[config.mk]
export PLATFORM = asap7
export DESIGN_NAME = imem_loader
export DESIGN_NICKNAME = d
export VERILOG_FILES = /design/src/rtl/imem_loader.sv
export SDC_FILE = /design/constraint.sdc
export NUM_CORES = 1
export LEC_CHECK = 0
export BUFFER_PORTS_ARGS = -buffer_cell BUFx4_ASAP7_75t_R
export CELL_PAD_IN_SITES_DETAIL_PLACEMENT = 1
export CELL_PAD_IN_SITES_GLOBAL_PLACEMENT = 1
export CORE_AREA = 1 1 14.7 14.9
export CORNER = TC
export DETAILED_ROUTE_END_ITERATION = 10
export DIE_AREA = 0 0 15.7 15.9
export GPL_TIMING_DRIVEN = 0
export PLACE_DENSITY_LB_ADDON = 0.08
export SKIP_CTS_REPAIR_TIMING = 1
export SLEW_MARGIN = 20
export SYNTH_ARGS = -nofsm -noshare
export SYNTH_HDL_FRONTEND = slang
export SYNTH_SLANG_ARGS = --single-unit
[constraint.sdc]
# times in ps, capacitances in fF
create_clock -name i_clk -period 800 [get_ports i_clk]
set_input_delay 80 -clock i_clk [delete_from_list [all_inputs] [get_ports i_clk]]
set_output_delay 80 -clock i_clk [all_outputs]
set_load 0.5 [all_outputs]
[src/rtl/imem_loader.sv]
// Instruction memory loader: parses a byte stream (16-bit word count, then
// big-endian 32-bit words) and writes each word to consecutive word addresses.
module imem_loader #(
  parameter int          DATA_WIDTH = 32,
  parameter int          ADDR_WIDTH = 32,
  parameter int          DEPTH      = 4096,
  parameter int unsigned BASE_ADDR  = 0
) (
  input  logic                  i_clk,
  input  logic                  i_rst,
  input  logic                  i_start,
  input  logic                  i_valid,
  input  logic [7:0]            i_byte,
  output logic                  o_ready,
  output logic                  o_we,
  output logic [ADDR_WIDTH-1:0] o_waddr,
  output logic [DATA_WIDTH-1:0] o_wdata,
  output logic                  o_busy,
  output logic                  o_cpu_hold,
  output logic                  o_done,
  output logic                  o_error
);

  localparam int IDX_W = $clog2(DEPTH + 1);

  typedef enum logic [2:0] {
    IDLE   = 3'd0,
    HDR_HI = 3'd1,
    HDR_LO = 3'd2,
    DATA   = 3'd3,
    WFIN   = 3'd4,
    DONE   = 3'd5
  } state_t;

  state_t                state_q, state_d;
  logic [15:0]           count_q, count_d;
  logic [IDX_W-1:0]      index_q, index_d;
  logic [1:0]            byte_cnt_q, byte_cnt_d;
  logic [23:0]           shift_q, shift_d;
  logic                  we_q, we_d;
  logic [ADDR_WIDTH-1:0] waddr_q, waddr_d;
  logic [DATA_WIDTH-1:0] wdata_q, wdata_d;
  logic                  error_q, error_d;

  logic        ready;
  logic        xfer;
  logic [15:0] hdr_count;
  logic        last_word;

  always_comb begin
    ready     = (state_q == HDR_HI) || (state_q == HDR_LO) || (state_q == DATA);
    xfer      = i_valid && ready;
    hdr_count = {count_q[15:8], i_byte};
    last_word = (32'(index_q) + 32'd1) == 32'(count_q);
  end

  always_comb begin
    state_d    = state_q;
    count_d    = count_q;
    index_d    = index_q;
    byte_cnt_d = byte_cnt_q;
    shift_d    = shift_q;
    we_d       = 1'b0;
    waddr_d    = waddr_q;
    wdata_d    = wdata_q;
    error_d    = error_q;

    case (state_q)
      IDLE: begin
        if (i_start) begin
          state_d    = HDR_HI;
          error_d    = 1'b0;
          index_d    = '0;
          byte_cnt_d = '0;
        end
      end
      HDR_HI: begin
        if (xfer) begin
          count_d[15:8] = i_byte;
          state_d       = HDR_LO;
        end
      end
      HDR_LO: begin
        if (xfer) begin
          count_d[7:0] = i_byte;
          if (hdr_count == 16'd0) begin
            state_d = DONE;
          end else if (32'(hdr_count) > 32'(DEPTH)) begin
            state_d = IDLE;
            error_d = 1'b1;
          end else begin
            state_d = DATA;
          end
        end
      end
      DATA: begin
        if (xfer) begin
          byte_cnt_d = byte_cnt_q + 2'd1;
          if (byte_cnt_q == 2'd3) begin
            // Fourth byte completes the word; the write fires next cycle.
            we_d    = 1'b1;
            wdata_d = DATA_WIDTH'({shift_q, i_byte});
            waddr_d = ADDR_WIDTH'(BASE_ADDR) + (ADDR_WIDTH'(index_q) << 2);
            index_d = index_q + IDX_W'(1);
            if (last_word) begin
              state_d = WFIN;
            end
          end else begin
            shift_d = {shift_q[15:0], i_byte};
          end
        end
      end
      WFIN:    state_d = DONE;
      DONE:    state_d = IDLE;
      default: state_d = IDLE;
    endcase
  end

  always_ff @(posedge i_clk) begin
    if (i_rst) begin
      state_q    <= IDLE;
      count_q    <= '0;
      index_q    <= '0;
      byte_cnt_q <= '0;
      shift_q    <= '0;
      we_q       <= 1'b0;
      waddr_q    <= '0;
      wdata_q    <= '0;
      error_q    <= 1'b0;
    end else begin
      state_q    <= state_d;
      count_q    <= count_d;
      index_q    <= index_d;
      byte_cnt_q <= byte_cnt_d;
      shift_q    <= shift_d;
      we_q       <= we_d;
      waddr_q    <= waddr_d;
      wdata_q    <= wdata_d;
      error_q    <= error_d;
    end
  end

  assign o_ready    = ready;
  assign o_we       = we_q;
  assign o_waddr    = waddr_q;
  assign o_wdata    = wdata_q;
  assign o_busy     = (state_q != IDLE);
  assign o_cpu_hold = (state_q != IDLE);
  assign o_done     = (state_q == DONE);
  assign o_error    = error_q;

endmodule

# [Word-level counts from Yosys, hierarchy flattened]
# Index checks and enable logic that the tools add are counted.
# W data, S select, Z words.
[totals] n_memories=0 mem_bits_ro=0 latchBits=0 inputBits=12 output_inout_bits=70 ff_bits=105 wordCells=71 ramBits=0
[classes] div_mod_pow=0 n_eq_ne=15 n_bitwise=3 n_mul=0 n_lt_le_gt_ge=1 n_reduce_logical=17 n_mux=22 shift=0 add_sub_neg=3
[ops] op="$mux W13" n=3
[ops] op="$pmux W13 S2" n=1
[ops] op="$mux W3" n=7
[ops] op="$eq A14 B16 Y1" n=1
[ops] op="$gt A16 B13 Y1 const B" n=1
[ops] op="$logic_not A16 Y1" n=1
[ops] op="$pmux W3 S5" n=1
[ops] op="$add A13 B1 Y14 const B" n=1
[ops] op="$add A13 B1 Y13 const B" n=1
[ops] op="$ne A2 B2 Y1 const B" n=6
[ops] op="$reduce_and A3 Y1" n=3
[ops] op="$eq A3 B2 Y1 const B" n=2
[ops] op="$eq A3 B3 Y1 const B" n=2
[ops] op="$mux W2" n=3
[ops] op="$reduce_and A6 Y1" n=1
[ops] op="$mux W1" n=5
[ops] op="$reduce_and A5 Y1" n=1
[ops] op="$ne A2 B1 Y1 const B" n=2
[ops] op="$pmux W2 S2" n=1
[ops] op="$reduce_and A2 Y1" n=2
[ops] op="$reduce_and A4 Y1" n=1
[ops] op="$reduce_bool A2 Y1" n=2
[ops] op="$eq A3 B1 Y1 const B" n=1
[ops] op="$logic_not A3 Y1" n=1
[ops] op="other kinds (8)" n=11

# [Logic depth before layout (Yosys ltp)]
# Gate-level depths: netlist of the first run.
[logic_depth] word_depth=6 depth_mapped=10 depth_no_buf=7

# [Worst setup path after synthesis of the first run]
# Ideal clock, no wire load.
[synth_timing] kind="reg-to-reg" start="register index_q[4]" end="register state_q[2]" synth_period_minus_slack_ps=383.9 path_slack_ps=416.1 stages_incl_launch_ff=11 arrival_time_ps=363.1 path_buffers=3 setup_ps=20.8 t_required_ps=779.2 cell_sequence="DFFHQNx1 BUFx6f OR5x1 BUFx3 OR4x2 OR2x2 BUFx6f XNOR2x1 OR4x1 OR4x1 AOI21x1"
[synth_between] elab_chain_len=4
[synth_rtl] item="start, declared" line_no="37" source="logic [IDX_W-1:0] index_q, index_d;"
[synth_rtl] item="start signal, assigned" line_no="133" source="index_q <= index_d;"
[synth_rtl] item="$add A13 B1 Y14" line_no="54" source="last_word = (32'(index_q) + 32'd1) == 32'(count_q);"
[synth_rtl] item="$eq A14 B16 Y1" line_no="54"
[synth_rtl] item="$ne A2 B2 Y1 (no source line)"
[synth_rtl] item="$reduce_and A6 Y1 (no source line)"
[synth_rtl] item="end signal, assigned" line_no="131" source="state_q <= state_d;"
[synth_rtl] item="end, declared" line_no="35" source="state_t state_q, state_d;"
# No other way between the ends.
# A chain may end at the register's enable or synchronous reset.

# [Worst setup path after layout of the first run]
[layout_timing] start="register index_q[4]" end="register state_q[0]"
# Same word-level chain as after synthesis.

==> flow_summary.json, run 1 <==
{
  "syn_area_um2": 72.1,
  "n_antenna_cell": 0,
  "powerDensity_mw_per_mm2": 4750,
  "cts_buffers": 9,
  "hpwl_um": 1260,
  "grt_usage_pct": 8.19,
  "cts_sinks": 105,
  "grt_pass1_vias": 4963,
  "multi_input_comb_area_um2": 32.7,
  "crit_required_ps": 866,
  "crit_arrival_ps": 483,
  "fill_cells": 1243,
  "regArea_um2": 30.6,
  "finalClockSkew_ps": 4.96,
  "die-area_um2": 250,
  "finalSetupViolCount": 0,
  "drive_gt1_share_pct": 42.5,
  "drt_pass1_iterations": 2,
  "period_minus_slack_ps": 417,
  "dp.cells": 755,
  "die_y_um": 15.9,
  "route.m4.wl_um": 116,
  "syn2layout_area_growth_pct": 16.5,
  "p_leak_nw": 88.0,
  "report.power.total_mw": 0.399,
  "grt_pass1_wl_um": 2560,
  "clockRootBuffer": "BUFx4",
  "drc": 0,
  "synth_xor_area_share_pct": 3.36,
  "finalCritPeriodShare_pct": 52.1,
  "synth-simple-area-share_pct": 19.5,
  "crit_type": "register to register",
  "cts.clk_slew.worst_paths_ps": 31,
  "startpoint_type": "register",
  "clock_latency_ps": 67,
  "path_max_fanout": 9,
  "grt_overflow": 0,
  "slew_headroom_pct": 74.6,
  "cts_tree": "built",
  "synth_compound_gate_area_share_pct": 22.5,
  "place.gp.congestion": 0.533,
  "wirelength_um": 1650,
  "stdcell_count": 771,
  "rows": 51,
  "drtIter0Drc": 134,
  "min_path_type": "input port to register",
  "die_w_um": 15.7,
  "crit_path_end_kind": "register",
  "antenna_left": 0,
  "core_region_area_um2": 188,
  "clk_path_buf_depth": 2,
  "final_hold_viol_count": 0,
  "yosysUniqueCellTypes": 28,
  "wl_m2_um": 735,
  "cap_viol_max_count": 0,
  "portBuffers": 61,
  "synthAdderAreaFrac_pct": 0,
  "num_vias": 5224,
  "viasPerCell": 6.78,
  "synth_comb_area_leader": "compound AO/OA/AOI/OAI gates",
  "wl_per_cell_um": 2.14,
  "ys_seq_elements": 105,
  "grt_max_degree": 18,
  "synth_warnings": 1,
  "rsz0062_at_grt": "no",
  "initial_utilization_pct": 38.3,
  "final_nets": 676,
  "worst_pin_slew_ps": 81.3,
  "clock.fmax_mhz": 2400,
  "max-vdd-ir-drop_mv": 1.24,
  "seq_area_frac_synth_pct": 42.5,
  "fin_tns_setup_ps": 0,
  "avgSynthCellArea_um2": 0.126,
  "num_io_pins": 82,
  "syn_inst": 574,
  "ctsHtreeMaxLevel": 3,
  "slew_viol_final": 0,
  "status": "finished clean",
  "dr_wl_m3_um": 756
}
==> worst max-delay path, cell delays in order, from the launching register on <==
cell      delay, ps
DFFHQNx1         57
BUFx6f           25
OR5x1            48
BUFx3            27
OR4x2            59
OR2x2            31
BUFx6f           21
XNOR2x1          21
OR4x1            37
OR4x1            51
AO21x2           33
==> report_power, final <==
part	leakage, nW	internal [mW]	switching (mW)
Sequential	23.1	0.177	0.0105
Clock	2.44	0.0384	0.0550
Combinational	62.5	0.0618	0.0562
Total	88.0	0.278	0.122
==> logic make-up (layout without fill, tap and decap cells) <==
family                 Yosys count  after routing
buffers and inverters          154            231
AND/OR/NAND/NOR                154            154
XOR/XNOR                        15             15
AO/OA/AOI/OAI                  145            145
flip-flops                     105            105
other                            1             19
==> area by class of cell <==
type                            instances  share of cell area [%]
Multi-Input combinational cell        314                    38.9
Sequential cell                       105                    36.4
Timing Repair Buffer                   61                    7.41
Buffer                                 62                    5.61
Inverter                               92                    4.79
Tap cell                              102                    3.54
Clock buffer                           12                    1.79
Tie cell                               19                   0.989
Clock inverter                          4                   0.486
==> cells in the mapped netlist, drive strengths merged <==
cell type	count	area [um^2]
XNOR2	8	1.30
OAI21	12	1.40
AND4	3	0.306
DFFHQN	105	30.6
OR3	13	1.14
OA21	15	1.53
AND3	9	0.787
XOR2	7	1.12
OR4	11	1.14
INV	92	4.02
AO32	5	0.583
AND5	4	0.467
NOR3	3	0.481
NOR2	9	0.787
OR2	19	1.66
AOI21	4	0.467
AO21	17	1.50
AND2	3	0.262
OR5	2	0.233
NAND2	78	6.82
OA211	92	10.7
BUF	62	4.71
TIELO	1	0.0437
==> worst paths after layout <==
check	start	to	slack, ps	cells past startpoint
worst min-delay path	i_rst	byte_cnt_q[0]$_SDFFE_PP0P_	34	2
worst min register to register	index_q[11]$_SDFFE_PP0P_	index_q[11]$_SDFFE_PP0P_	73	2
worst max register to register	index_q[4]$_SDFFE_PP0P_	state_q[0]$_SDFFE_PP0P_	383	10
worst max-delay path	index_q[4]$_SDFFE_PP0P_	state_q[0]$_SDFFE_PP0P_	383	10
==> cell usage in the layout (no fill, tap or decap), types with 7 or more instances in the layout <==
| cell | n |
|---|---|
| DFFHQNx1 | 105 |
| INVx1 | 92 |
| OA211x2 | 92 |
| NAND2x1 | 78 |
| BUFx4 | 70 |
| BUFx2 | 59 |
| OR2x2 | 19 |
| TIELOx1 | 19 |
| AO21x1 | 16 |
| OA21x2 | 15 |
| OR3x1 | 13 |
| OAI21x1 | 12 |
| OR4x1 | 10 |
| AND3x1 | 9 |
| NOR2x1 | 9 |
| XOR2x2 | 7 |
| XNOR2x2 | 7 |
==> per-layer routing <==
layer  part of all wire [%]  track usage, %
M7                        0               0
M6                        0               0
M5                      2.5            2.32
M4                      7.0            2.22
M3                       46            15.7
M2                       45            19.7
==> state kept, by name (all words and copies together), names as in the netlist <==
name        cells
o_waddr        13
count_q        16
state_q         3
shift_q        24
o_we            1
o_wdata        32
byte_cnt_q      2
index_q        13
o_error         1
==> stage by stage <==
stage / instance area [um^2] / hold WS [ps] / utilization [%] / setup slack [ps]
2_1_floorplan: 72.9 / 69.4 / - / 416
3_3_place_gp: 82.1 / 71.9 / 43.6 / 392
3_5_place_dp: 82.1 / 73.2 / 43.6 / 391
4_1_cts: 84.0 / 29.5 / 44.7 / 387
5_1_grt: 84.0 / 29.2 / 44.7 / 378
6_report: 84.0 / 33.5 / 44.7 / 383
Power figures use the tool's default switching activity.
==> run 2, diff against run 1 <==
==> constraint.sdc (replaced) <==
# times in ps, capacitances in fF
create_clock -name i_clk -period 400 [get_ports i_clk]
set_input_delay 40 -clock i_clk [delete_from_list [all_inputs] [get_ports i_clk]]
set_output_delay 40 -clock i_clk [all_outputs]
set_load 0.5 [all_outputs]
==> flow_summary.json, run 2 (synthesis gave the netlist of run 1 again) <==
{
  "clk_path_buf_depth": 2,
  "status": "finished clean",
  "grt_max_degree": 18,
  "min_path_type": "input port to register",
  "die_y_um": 15.9,
  "grt_pass1_vias": 4963,
  "clkPwrFrac_pct": 23.3,
  "powerDensity_mw_per_mm2": 9440,
  "cts_sinks": 105,
  "max-vdd-ir-drop_mv": 2.48,
  "drt_pass1_iterations": 3,
  "core_region_area_um2": 188,
  "report.power.total_mw": 0.802,
  "drc": 0,
  "path_max_fanout": 8,
  "place.gp.congestion": 0.533,
  "period_minus_slack_ps": 392,
  "power.internal_mw": 0.558,
  "wirelength_um": 1660,
  "grt_pass1_wl_um": 2560,
  "worst_pin_slew_ps": 80.2,
  "finalCritPeriodShare_pct": 98.0,
  "crit_required_ps": 466,
  "final_nets": 687,
  "clock.fmax_mhz": 2550,
  "regArea_um2": 30.6,
  "initial_utilization_pct": 38.3,
  "syn2layout_area_growth_pct": 17.8,
  "clock_latency_ps": 68,
  "seq_power_share_pct": 46.9,
  "rows": 51,
  "stdcell_count": 782,
  "wl_per_cell_um": 2.12,
  "cts.clk_slew.worst_paths_ps": 31,
  "viasPerCell": 6.72,
  "combPwrFrac_pct": 29.9,
  "die-area_um2": 250,
  "slew_viol_final": 0,
  "num_io_pins": 82,
  "p_leak_nw": 90.0,
  "crit_path_end_kind": "register",
  "die_w_um": 15.7,
  "cts_tree": "built",
  "grt_usage_pct": 8.19,
  "setup_ws_ps": 8.10,
  "startpoint_type": "register",
  "multi_input_comb_area_um2": 32.8,
  "fill_cells": 1251,
  "p_sw_mw": 0.244,
  "final_common_cell": "DFFHQNx1",
  "ctsHtreeMaxLevel": 3,
  "clockRootBuffer": "BUFx4",
  "crit_type": "register to register",
  "layout_common_cells": "105 x DFFHQNx1, 92 x INVx1, 92 x OA211x2",
  "largest_register_ff_count": 32,
  "dp_slack_ps": -8.58,
  "hpwl_um": 1260,
  "finalSetupViolCount": 0,
  "cap_viol_max_count": 0,
  "antenna_left": 0,
  "final_hold_viol_count": 0,
  "grt_overflow": 0,
  "dp.cells": 755,
  "finalClockSkew_ps": 5.28,
  "num_vias": 5253,
  "slew_headroom_pct": 74.9,
  "drive_gt1_share_pct": 43.4,
  "switching_share_pct": 30.4,
  "portBuffers": 61,
  "drtIter0Drc": 162,
  "cts_buffers": 9,
  "n_antenna_cell": 0,
  "crit_arrival_ps": 458
}
[run 2: cell count changes in the layout (fill, tap and decap cells not counted), sizes merged]
cell / previous run / this run
BUF: 135 / 146
[run 2: worst paths after layout]
path | start | cells past startpoint | end | slack, ps
setup reg to reg | index_q[1]$_SDFFE_PP0P_ | 9 | state_q[0]$_SDFFE_PP0P_ | 8
setup / recovery | index_q[1]$_SDFFE_PP0P_ | 9 | state_q[0]$_SDFFE_PP0P_ | 8
hold reg to reg | index_q[11]$_SDFFE_PP0P_ | 2 | index_q[11]$_SDFFE_PP0P_ | 74
hold / removal | i_rst | 3 | byte_cnt_q[0]$_SDFFE_PP0P_ | 10
[run 2: layout make-up]
cell class,instances,area share [%]
Multi-Input combinational cell,314,38.6
Sequential cell,105,36.0
Timing Repair Buffer,73,8.53
Buffer,61,5.37
Inverter,92,4.74
Tap cell,102,3.50
Clock buffer,12,1.77
Tie cell,19,0.978
Clock inverter,4,0.480
[run 2: worst max-delay path: stages (launching register included)]
cell	delay (ps)
DFFHQNx1	53
BUFx3	29
OR5x1	49
BUFx3	25
OR4x2	54
OR2x6	33
OR3x1	35
XOR2x2	28
OR4x1	51
AO21x2	31
[run 2: layer usage]
| metal | part of all wire, % | wire length, um | global-route usage (%) |
|---|---|---|---|
| M2 | 44 | 734 | 19.7 |
| M3 | 46 | 765 | 15.7 |
| M4 | 7.1 | 118 | 2.22 |
| M5 | 2.4 | 40 | 2.32 |
| M6 | 0 | 0 | 0 |
| M7 | 0 | 0 | 0 |
[run 2: power groups by stage]
stage,Sequential (mW),Combinational [mW],Clock [mW]
finish,0.376,0.240,0.186
global route,0.377,0.251,0.199
CTS,0.376,0.236,0.189
detailed placement,0.390,0.236,0
global placement,0.390,0.233,0
floorplan,0.386,0.197,0
[run 2: stage by stage]
stage	util (%)	setup TNS, ps	hold slack [ps]	cell area, um^2
2_1_floorplan	-	0	59.4	72.9
6_report	45.2	0	9.72	85.0
4_1_cts	44.7	-34.9	-10.5	84.0
5_1_grt	45.2	-0.0578	5.08	85.0
3_3_place_gp	43.6	-22.6	68.6	82.1
3_5_place_dp	43.6	-24.7	68.9	82.1
==> run 3, diff against run 2 <==
--- a/config.mk
+++ b/config.mk
@@ -14,6 +14,7 @@
 export DIE_AREA = 0 0 15.7 15.9
 export GPL_TIMING_DRIVEN = 0
 export PLACE_DENSITY_LB_ADDON = 0.08
+export SETUP_SLACK_MARGIN = 20.0
 export SKIP_CTS_REPAIR_TIMING = 1
 export SLEW_MARGIN = 20
 export SYNTH_ARGS = -nofsm -noshare
==> flow_summary.json, run 3 (synthesis gave the netlist of run 1 again) <==
{
  "status": "finished with violations",
  "violations": "negative setup slack",
  "worst_pin_slew_ps": 85.7,
  "report.power.total_mw": 0.791,
  "final_nets": 690,
  "layout_common_cells": "104 x DFFHQNx1, 92 x INVx1, 92 x OA211x2",
  "rows": 51,
  "cap_viol_max_count": 0,
  "initial_utilization_pct": 38.3,
  "startpoint_type": "register",
  "finalClockSkew_ps": 5.07,
  "slew_viol_final": 0,
  "drtIter0Drc": 122,
  "clockRootBuffer": "BUFx4",
  "ctsHtreeMaxLevel": 3,
  "crit_buf_inv": 3,
  "rsz0062_at_grt": "yes",
  "critPathLaunch": "index_q[1]$_SDFFE_PP0P_",
  "max-vdd-ir-drop_mv": 2.25,
  "cts_buffers": 9,
  "n_antenna_cell": 0,
  "crit_required_ps": 467,
  "utilization_pct": 45.3,
  "cts_tree": "built",
  "die-area_um2": 250,
  "portBuffers": 61,
  "finalCritPeriodShare_pct": 101,
  "viasPerCell": 6.59,
  "powerDensity_mw_per_mm2": 9270,
  "cpMostUsedCell": "BUFx6f",
  "num_io_pins": 82,
  "grt_usage_pct": 8.21,
  "place_area_um2": 82.1,
  "dp.cells": 755,
  "slowest_stage": "DFFHQNx1",
  "p_leak_nw": 90.5,
  "syn2layout_area_growth_pct": 18.3,
  "clk_path_buf_depth": 2,
  "path_cells": "BUFx6f, OR5x1, BUFx3, OR4x2, OR2x2, BUFx6f, OR3x1, XOR2x2, OR4x1, AO21x2",
  "setup_ws_ps": -4.66,
  "grt_overflow": 0,
  "num_vias": 5175,
  "antenna_left": 0,
  "core_region_area_um2": 188,
  "largest_register_ff_count": 32,
  "rr_startpoint": "index_q[1]$_SDFFE_PP0P_",
  "wirelength_um": 1660,
  "drive_gt1_share_pct": 43.8,
  "worst_path_largest_cell_delay_ps": 57,
  "period_minus_slack_ps": 405,
  "final_hold_viol_count": 0,
  "whs_ps": 7.22,
  "crit_type": "register to register",
  "drc": 0,
  "crit_path_end_kind": "register",
  "die_y_um": 15.9,
  "path_max_fanout": 7,
  "min_path_type": "input port to register",
  "cts.clk_slew.worst_paths_ps": 32,
  "cp_top_family": "simple AND/OR/NAND/NOR gates",
  "grt_pass1_wl_um": 2560,
  "hp-start": "i_rst",
  "wl_per_cell_um": 2.12,
  "clock_latency_ps": 67,
  "cts_sinks": 105,
  "slew_headroom_pct": 73.2,
  "grt_pass1_vias": 4910,
  "die_w_um": 15.7,
  "hpwl_um": 1260,
  "final_area_um2": 85.3,
  "final_common_cell": "DFFHQNx1",
  "place.gp.congestion": 0.536,
  "clock.fmax_mhz": 2470,
  "finalSetupViolCount": 3,
  "stdcell_count": 785,
  "crit_arrival_ps": 471,
  "drt_pass1_iterations": 4,
  "grt_max_degree": 18
}
run 3: cell type report:
type,count,area (um^2)
Multi-Input combinational cell,314,32.7
Sequential cell,105,30.6
Tap cell,102,2.97
Tie cell,19,0.831
Buffer,62,4.77
Timing Repair Buffer,75,7.44
Inverter,92,4.02
Clock inverter,4,0.612
Fill cell,1271,103
Clock buffer,12,1.31
run 3: per-layer routing:
layer  track usage, %  up-vias  routed length (um)
M1                  -     2075                   -
M2               20.1     2838                 747
M3               15.6      213                 765
M4               1.95       49                 104
M5               2.45        0                  47
M6                  0        0                   0
M7                  0        -                   0
run 3: worst reg2reg max path: stages, from the launching register on:
cell	delay, ps
DFFHQNx1	57
BUFx6f	23
OR5x1	47
BUFx3	24
OR4x2	57
OR2x2	31
BUFx6f	21
OR3x1	34
XOR2x2	28
OR4x1	51
AO21x2	33
run 3: path summary, 6_finish.rpt:
path / cells after the start / to / slack [ps]
max: 10 / state_q[0]$_SDFFE_PP0P_ / -5
min: 3 / byte_cnt_q[0]$_SDFFE_PP0P_ / 7
max reg2reg: 10 / state_q[0]$_SDFFE_PP0P_ / -5
min reg2reg: 2 / index_q[11]$_SDFFE_PP0P_ / 73
run 3: power by group:
group          switching (mW)  leakage [nW]  total [mW]  internal (mW)
Clock                   0.109          2.09       0.174         0.0647
Sequential             0.0209          23.1       0.376          0.355
Combinational           0.114          65.3       0.242          0.128
run 3: per-stage QoR:
stage | setup TNS (ps) | setup slack [ps]
floorplan | 0 | 17.6
global placement | -23.1 | -8.04
detailed placement | -26.0 | -9.55
CTS | -37.9 | -14.7
global route | -42.6 | -16.2
finish | -8.86 | -4.66
